## src/rtl/pipe_stage_skid.sv

```systemverilog
// pipe_stage_skid: valid/ready pipeline register with a two-entry skid buffer.
// The main register drives the outputs and the skid register catches the one
// payload that can arrive while in_ready is registered low. Any slot that does
// not hold a valid payload holds BUBBLE_VAL. A synchronous flush returns the
// stage to EMPTY.
// Optional feature macro: PIPE_STAGE_SKID_PERF_EN. When it is defined,
// stall_cnt and flush_cnt are saturating counters. When it is undefined, both
// ports are tied to zero and no counter flops exist.
module pipe_stage_skid #(
  parameter int unsigned          DATA_W     = 32,
  parameter logic [DATA_W-1:0]    BUBBLE_VAL = {DATA_W{1'b0}},
  parameter int unsigned          CNT_W      = 16
) (
  input  logic              clk,
  input  logic              rst,
  input  logic              flush,
  input  logic              in_valid,
  output logic              in_ready,
  input  logic [DATA_W-1:0] in_data,
  output logic              out_valid,
  input  logic              out_ready,
  output logic [DATA_W-1:0] out_data,
  output logic [1:0]        occupancy,
  output logic [CNT_W-1:0]  stall_cnt,
  output logic [CNT_W-1:0]  flush_cnt
);

  // The state encoding is {skid_v, main_v}. Encoding 2'b10 is unreachable.
  typedef enum logic [1:0] {
    EMPTY = 2'b00,
    BUSY  = 2'b01,
    FULL  = 2'b11
  } state_t;

  state_t             state_q, state_d;
  logic [DATA_W-1:0]  main_data_q, main_data_d;
  logic [DATA_W-1:0]  skid_data_q, skid_data_d;

  logic               main_v;
  logic               skid_v;
  logic               accept;
  logic               pop;

  assign main_v    = state_q[0];
  assign skid_v    = state_q[1];

  assign in_ready  = ~skid_v;
  assign out_valid = main_v;
  assign out_data  = main_data_q;
  assign occupancy = {1'b0, main_v} + {1'b0, skid_v};

  assign accept    = in_valid & in_ready;
  assign pop       = main_v & out_ready;

  // Next-state and datapath selection; flush overrides every handshake.
  always_comb begin
    state_d     = state_q;
    main_data_d = main_data_q;
    skid_data_d = skid_data_q;

    case (state_q)
      EMPTY: begin
        if (accept) begin
          main_data_d = in_data;
          state_d     = BUSY;
        end
      end
      BUSY: begin
        if (pop && accept) begin
          main_data_d = in_data;
        end else if (pop) begin
          main_data_d = BUBBLE_VAL;
          state_d     = EMPTY;
        end else if (accept) begin
          skid_data_d = in_data;
          state_d     = FULL;
        end
      end
      FULL: begin
        // in_ready is low here, so only a pop can move the state.
        if (pop) begin
          main_data_d = skid_data_q;
          skid_data_d = BUBBLE_VAL;
          state_d     = BUSY;
        end
      end
      default: begin
        // Recover from the unreachable encoding by emptying both slots.
        main_data_d = BUBBLE_VAL;
        skid_data_d = BUBBLE_VAL;
        state_d     = EMPTY;
      end
    endcase

    if (flush) begin
      main_data_d = BUBBLE_VAL;
      skid_data_d = BUBBLE_VAL;
      state_d     = EMPTY;
    end
  end

  // State and payload registers. The data registers also reset so that
  // out_data shows the bubble value immediately when rst is asserted.
  always_ff @(posedge clk or posedge rst) begin
    if (rst) begin
      state_q     <= EMPTY;
      main_data_q <= BUBBLE_VAL;
      skid_data_q <= BUBBLE_VAL;
    end else begin
      state_q     <= state_d;
      main_data_q <= main_data_d;
      skid_data_q <= skid_data_d;
    end
  end

`ifdef PIPE_STAGE_SKID_PERF_EN
  logic [CNT_W-1:0] stall_cnt_q, stall_cnt_d;
  logic [CNT_W-1:0] flush_cnt_q, flush_cnt_d;

  // Increment that holds at all-ones instead of wrapping.
  function automatic logic [CNT_W-1:0] sat_inc(input logic [CNT_W-1:0] v);
    return (&v) ? v : v + CNT_W'(1);
  endfunction

  // Count stalled cycles, and count flushes that discarded at least one entry.
  always_comb begin
    stall_cnt_d = stall_cnt_q;
    flush_cnt_d = flush_cnt_q;
    if (main_v && !out_ready) begin
      stall_cnt_d = sat_inc(stall_cnt_q);
    end
    if (flush && (state_q != EMPTY)) begin
      flush_cnt_d = sat_inc(flush_cnt_q);
    end
  end

  // Counter registers.
  always_ff @(posedge clk or posedge rst) begin
    if (rst) begin
      stall_cnt_q <= '0;
      flush_cnt_q <= '0;
    end else begin
      stall_cnt_q <= stall_cnt_d;
      flush_cnt_q <= flush_cnt_d;
    end
  end

  assign stall_cnt = stall_cnt_q;
  assign flush_cnt = flush_cnt_q;
`else
  assign stall_cnt = '0;
  assign flush_cnt = '0;
`endif

  // An empty main slot must always present the bubble value.
  a_bubble_when_idle : assert property (
    @(posedge clk) disable iff (rst) !main_v |-> (main_data_q == BUBBLE_VAL)
  );

  // The {skid_v, main_v} = 2'b10 encoding is never reached.
  a_no_illegal_state : assert property (
    @(posedge clk) disable iff (rst) state_q != 2'b10
  );

endmodule

```

## config.mk

```make
export PLATFORM = ihp-sg13g2
export DESIGN_NAME = pipe_stage_skid
export DESIGN_NICKNAME = d
export VERILOG_FILES = /design/src/rtl/pipe_stage_skid.sv
export SDC_FILE = /design/constraint.sdc
export NUM_CORES = 1
export LEC_CHECK = 0
export BUFFER_PORTS_ARGS = -buffer_cell sg13g2_buf_1
export CORE_MARGIN = 20
export CORE_UTILIZATION = 45
export CTS_BUF_LIST = sg13g2_buf_2 sg13g2_buf_4 sg13g2_buf_8
export CTS_CLUSTER_DIAMETER = 120
export DETAILED_ROUTE_END_ITERATION = 10
export GPL_TIMING_DRIVEN = 1
export MAX_ROUTING_LAYER = Metal4
export PLACE_DENSITY = 0.72
export RECOVER_POWER = 25
export SYNTH_ARGS = -nofsm -noshare
export SYNTH_HDL_FRONTEND = slang
export SYNTH_SLANG_ARGS = --single-unit
export TNS_END_PERCENT = 1
```

## constraint.sdc

```tcl
create_clock -name clk -period 2.1 [get_ports clk]
set_input_delay 0.42 -clock clk [delete_from_list [all_inputs] [get_ports clk]]
set_output_delay 0.42 -clock clk [all_outputs]
set_load 0.05 [all_outputs]
```

==> impl_results.md, run 1 <==
* Status: complete, but fails checks
* Failing checks: fanout limit
* # Max-Cap Violations at 0
* Fin crit share at about two thirds
* Placed Area at around 0.0063 mm2
* Worst endpoint required time at roughly 2.3 ns
* Simple logic cell fraction of the synthesized area at 11.58%
* Crit path arrival time at 1.61 ns
* Fin util at around 57%
* Pin count of the biggest net entering global routing at 17
* Final hold violations at 0
* Initial antenna violation count at 0
* Ports at 105
* Final TNS setup at 0 ns
* Routed vias/inst at 5.653
* Most common cell after layout, fill and taps aside: buf_1
* XOR/XNOR Fraction of Synth Area at less than 1%
* Sw frac at slightly above 20%
* Via count at roughly 2.4k
* Max Root-Sink Buffers at 2
* TritonCTS clock tree: built
* RSZ-0062 raised after global routing: no
* Tmin final at 1.407 ns
* CP endpoint kind: flop
* Post-cts sizing count at 0
* First-pass GRT wire length at 17.02 mm
* Clk slew on worst S/H paths at 0.04 ns
* Worst Tran Pin Value at around 0.37 ns
* Count of cell types in the netlist at 22
* Pint at 2.494 mW
* Antenna diodes at 0
* Root Buffer: buf_4
* Flop pwr share at between 50% and 60%
* Pre-CTS WS at 0.4175 ns
* Drt total wl at 11.11 mm
* Iteration-0 DRC Markers at between 70 and 80
* Remaining DRCs at 0
* GPL Wtd Cong at approximately 0.7
* Die area at 0.02301 mm2
* Max incr delay on CP at about 0.33 ns
* Slew headroom at between 80% and 90%
* CP Cell Sequence: and2_1, nor2b_1, buf_4, buf_1, a22oi_1, o21ai_1
* Largest family of logic cells by synthesized area: compound AO/OA/AOI/OAI gates
* Leakage at around 350 nW
* GRT Overall Usage at approximately a tenth
* Routed wl Metal4 at around 260 um
* Fmax at between 700 and 800 MHz
* #FFs+latches synth at 66
* GRT overflow at 0
* WS Path Type: reg -> reg
* Comb power frac at 11.3%
* Starting Density at 47.61%
* Dpl hpwl at ~8.7 mm
* Compound-cell area share of the yosys netlist at about an eighth
* WL Metal2 at between 5 and 6 mm
* Post-synthesis mux area share at 10.35%
* Cell count after synthesis at roughly 300
* Sequential area share after synthesis at 57.63%
* CTS sink count at between 60 and 70
* Vias in the first global route at roughly 2.6k
* Skew-Pair Late Insertion Delay at roughly 0.34 ns
* CP delay by family, top: simple AND/OR/NAND/NOR gates
* Area Overhead vs Synth at 19.88%
* Layout Skew at between 0.003 and 0.004 ns
* CP max-delay cell: nor2b_1
* Buffers added on ports at roughly 70
* PD cells at between 400 and 500 mW/mm2
* Htree depth at 4
* Mapped cell area at 0.005612 mm2
* CP Launch Type: flop
* Clock buffer count from CTS at 17
* Total number of yosys warnings at 1
* Hold WC Path Type: reg -> reg
* Post-Synthesis Mean Instance Area at 18.77 um2
* Max Fanout on Critical Path at 8
* Clock share of power at a little under a third
* CTS Hold Bufs at 0
* # Taps at 0
* Max-fanout violation count at 1
* VDD IR max at 4.272 mV
* Drt pass-1 iters at 4
* Setup ws final at a little under 0.7 ns
* WL/cell at ~26 um
* Switching Power at ~650 uW
* Row count at 28
* Chip height at about 150 um
* Worst path bufs/invs at 2
* Setup Buffers After CTS at 0
* Final setup fails at 0
* Die span in x at 151.7 um
* Max-slew violations at 0
* Most frequent cells in the layout: 105 x buf_1, 66 x dfrbpq_1, 34 x and2_1, 33 x nand2_1
* Layout net count at 449
* Final Cell Area at just under 0.007 mm2
* Metal3 wire length at ~5.0 mm
* Share of cells above drive strength 1 at roughly 6.6%
* Final antenna-violating net count at 0
* Core area at ~0.012 mm2
* Fillcell total at just over 600
==> layer usage <==
layer   up-vias  share of wire, %  global-route usage [%]
Metal1     1258                 -                       -
Metal5        -                 0                       -
Metal3       37                45                   10.72
Metal4        0               2.4                  0.1184
Metal2     1102                53                   16.84
==> through the flow <==
stage / hold WS [ns] / total power [mW] / std cells
2_1_floorplan: 0.2995 / 2.123 / 330
3_3_place_gp: 0.2690 / 2.193 / 393
3_5_place_dp: 0.2740 / 2.198 / 393
4_1_cts: 0.2738 / 3.163 / 424
5_1_grt: 0.2778 / 3.251 / 424
6_report: 0.2791 / 3.146 / 424
==> final timing paths <==
| path | start | end | slack (ns) | depth (start not counted) |
|---|---|---|---|---|
| max | state_q[0]$_DFFE_PP0P_ | out_data[20]$_DFFE_PP0P_ | 0.69 | 6 |
| min | out_data[6]$_DFFE_PP0P_ | out_data[6]$_DFFE_PP0P_ | 0.28 | 2 |
| max reg2reg | state_q[0]$_DFFE_PP0P_ | out_data[20]$_DFFE_PP0P_ | 0.69 | 6 |
| min reg2reg | out_data[6]$_DFFE_PP0P_ | out_data[6]$_DFFE_PP0P_ | 0.28 | 2 |
| max in group asynchronous | rst | out_data[22]$_DFFE_PP0P_ | 1.18 | 4 |
| min in group asynchronous | rst | out_data[5]$_DFFE_PP0P_ | 0.41 | 2 |
==> synthesized netlist by cell type <==
library cell / n / area (um2)
or2_1: 1 / 9.072
nand2b_1: 1 / 9.072
a21oi_1: 3 / 27.22
buf_1: 41 / 297.6
buf_2: 7 / 63.50
mux2_1: 32 / 580.6
nand2b_2: 1 / 14.52
nor2_1: 3 / 21.77
and2_1: 34 / 308.4
o21ai_1: 32 / 290.3
nor2b_1: 1 / 9.072
dfrbpq_1: 66 / 3233
tielo: 1 / 7.258
buf_8: 3 / 70.76
or3_1: 1 / 12.70
a21o_1: 1 / 12.70
xor2_1: 1 / 14.52
a22oi_1: 32 / 347.2
nor3_2: 1 / 16.33
nor3_1: 1 / 9.072
inv_1: 3 / 16.33
nand2_1: 33 / 239.5
==> tightest hold or removal path, delay by kind of cell, from the launching register on <==
kind | cells | cell delay [ns]
AO/OA/AOI/OAI | 1 | 0.04
flip-flops | 1 | 0.18
AND/OR/NAND/NOR | 1 | 0.03
==> state kept, by name, indices dropped and copies added (netlist names) <==
signal,cells
out_data,32
skid_data_q,32
state_q,2
==> kinds of logic (layout without fill, tap and decap cells) <==
kind of cell	after synthesis	after routing
AOI/OAI and AO/OA	68	68
xor gates and xnor gates	1	1
buffers and inverters	54	148
DFF	66	66
muxes	32	32
other	1	32
and+or+nand+nor	77	77
==> final cells by class <==
class	instances	area, um2	area share, %
Tie cell	32	232.2	3.452
Sequential cell	66	3233	48.06
Timing Repair Buffer	114	854.6	12.70
Inverter	3	16.33	0.2427
Multi-Input combinational cell	178	1923	28.59
Clock buffer	17	391.9	5.825
Clock inverter	14	76.20	1.133
==> power by group through the flow <==
| stage | Clock, mW | Sequential [mW] | Combinational (mW) |
|---|---|---|---|
| 2_1_floorplan | 0 | 1.93 | 0.197 |
| 3_3_place_gp | 0 | 1.84 | 0.350 |
| 3_5_place_dp | 0 | 1.85 | 0.352 |
| 4_1_cts | 0.979 | 1.83 | 0.354 |
| 5_1_grt | 1.04 | 1.83 | 0.379 |
| 6_report | 0.963 | 1.83 | 0.355 |
(Power assumes the default switching activity.)
==> run 2: changes to the inputs <==
Clock period 2.1 ns to 1.5 ns, I/O delays scaled along.
==> impl_results.md, run 2 (synthesis results as in run 1) <==
* Status: complete, but fails checks
* Failing checks: fanout limit
* Vias in the first global route at 2,621 (+2.3%)
* Routed vias/inst at 5.563 (-1.6%)
* CP max-delay cell: dfrbpq_1
* Max Root-Sink Buffers at 2 (unchanged)
* Dpl hpwl at 8.994 mm (+3.3%)
* First-pass GRT wire length at 17.58 mm (+3.3%)
* Worst endpoint required time at 1.70 ns (-0.60 ns)
* Fin crit share at 88.05% (+21 points)
* Post-cts sizing count at 0 (unchanged)
* Skew-Pair Late Insertion Delay at 0.33 ns (about the same)
* Die span in x at 151.7 um (unchanged)
* Htree depth at 4 (unchanged)
* Drt total wl at 11.21 mm (+0.87%)
* Hold path depth at 2 (unchanged)
* Placed Area at 0.006399 mm2 (+2.2%)
* Drt pass-1 iters at 4 (unchanged)
* Layout Skew at 0.003940 ns (+0.0007519 ns)
* Slew headroom at 90.62% (+5.5 points)
* CP delay by family, top: buffers and inverters
* R2R cell count at 8 (+2)
* Leakage at 343.7 nW (-2.9%)
* Tmin final at 1.321 ns (-0.08632 ns)
* WL/cell at 25.95 um (-1.0%)
* Final hold violations at 0 (unchanged)
* CP endpoint kind: flop
* Worst path bufs/invs at 4 (+2)
* Starting Density at 47.61% (unchanged)
* Setup Buffers After CTS at 0 (unchanged)
* Clk slew on worst S/H paths at 0.03 ns (about the same)
* Most common cell after layout, fill and taps aside: buf_1
* TritonCTS clock tree: built
* Chip height at 151.7 um (unchanged)
* Crit path arrival time at 1.52 ns (-0.09 ns)
* CP Launch Type: flop
* Max incr delay on CP at 0.24 ns (-0.09 ns)
* Initial antenna violation count at 0 (unchanged)
* Ports at 105 (unchanged)
* Core area at 0.01179 mm2 (unchanged)
* Max-fanout violation count at 1 (unchanged)
* CTS Hold Bufs at 0 (unchanged)
* CP Depth at 8 (+2)
* RSZ-0062 raised after global routing: no
* Die area at 0.02301 mm2 (unchanged)
* Buffers added on ports at 72 (unchanged)
* VDD IR max at 6.252 mV (+46%)
* # Taps at 0 (unchanged)
* # Max-Cap Violations at 0 (unchanged)
* Max-slew violations at 0 (unchanged)
* GPL Wtd Cong at 0.7057 (+2.5%)
* CTS sink count at 66 (unchanged)
* Clock buffer count from CTS at 17 (unchanged)
* GRT Overall Usage at 9.607% (+0.24 points)
* Most frequent cells in the layout: 110 x buf_1, 66 x dfrbpq_1, 34 x and2_1, 33 x nand2_1
* Final setup fails at 0 (unchanged)
* Pin count of the biggest net entering global routing at 17 (unchanged)
* Antenna diodes at 0 (unchanged)
* Share of cells above drive strength 1 at 7.176% (+0.57 points)
* Final TNS setup at 0 ns (unchanged)
* Hold WC Path Type: in -> reg
* Layout net count at 457 (+1.8%)
* WS Path Type: reg -> reg
* Worst Tran Pin Value at 0.2352 ns (-0.1377 ns)
* Area Overhead vs Synth at 22.21%
* Fillcell total at 646 (+4.2%)
* Via count at 2,403 (+0.25%)
* Max Fanout on Critical Path at 8 (unchanged)
* Iteration-0 DRC Markers at 105 (+36%)
* PD cells at 644.0 mW/mm2 (+38%)
* Final Cell Area at 0.006858 mm2 (+1.9%)
* GRT overflow at 0 (unchanged)
* Remaining DRCs at 0 (unchanged)
* Fmax at 757.1 MHz (+6.5%)
* CP Cell Sequence: or3_1, a21oi_1, buf_8, buf_8, buf_1, buf_1, nand2_1, o21ai_1
* Row count at 28 (unchanged)
* Root Buffer: buf_4
* Final antenna-violating net count at 0 (unchanged)
==> run 2: cell types whose count changed in the layout (fill, tap and decap cells not counted), sizes merged <==
cell	change
buf	+8
==> run 2: worst paths after layout <==
path,start,end,slack [ns]
setup / recovery,state_q[0]$_DFFE_PP0P_,out_data[6]$_DFFE_PP0P_,0.18
hold / removal,flush,state_q[0]$_DFFE_PP0P_,0.17
setup reg to reg,state_q[0]$_DFFE_PP0P_,out_data[6]$_DFFE_PP0P_,0.18
hold reg to reg,out_data[8]$_DFFE_PP0P_,out_data[8]$_DFFE_PP0P_,0.28
max in group asynchronous,rst,out_data[31]$_DFFE_PP0P_,0.64
min in group asynchronous,rst,skid_data_q[27]$_DFFE_PP0P_,0.31
==> run 2: where the power goes <==
group	switching (mW)	internal (mW)	total, mW
registers	0.0369	2.52	2.56
clock network	0.514	0.831	1.34
logic	0.361	0.153	0.514
total	0.912	3.50	4.42
==> run 2: metrics by stage <==
stage	instances	util (%)	power (mW)	hold WS [ns]	setup slack (ns)
2_1_floorplan	330	-	2.968	0.2995	0.2137
3_3_place_gp	400	54.23	3.087	0.2691	0.1865
3_5_place_dp	401	54.30	3.097	0.2738	0.06542
4_1_cts	432	58.27	4.444	0.1658	0.1671
5_1_grt	432	58.19	4.560	0.1623	0.03965
6_report	432	58.19	4.417	0.1749	0.1792
==> run 2: worst reg2reg max path, stage delays in order (launching register included) <==
cell and delay (ns):
dfrbpq_1 0.24, or3_1 0.17, a21oi_1 0.11, buf_8 0.11, buf_8 0.07, buf_1 0.15, buf_1 0.20, nand2_1 0.08
o21ai_1 0.05
==> run 2: cell type report <==
cell class	instances	area (um2)	share of cell area, %
Multi-Input combinational cell	178	1923	28.04
Tie cell	32	232.2	3.386
Timing Repair Buffer	122	985.2	14.37
Clock inverter	14	76.20	1.111
Sequential cell	66	3233	47.14
Inverter	3	16.33	0.2381
Clock buffer	17	391.9	5.714
==> run 2: layer usage <==
layer / vias up / track usage [%] / wire, um
Metal1: 1276 / - / -
Metal2: 1101 / 16.82 / 5821
Metal3: 26 / 11.43 / 5286
Metal4: 0 / 0 / 103
Metal5: - / - / 0
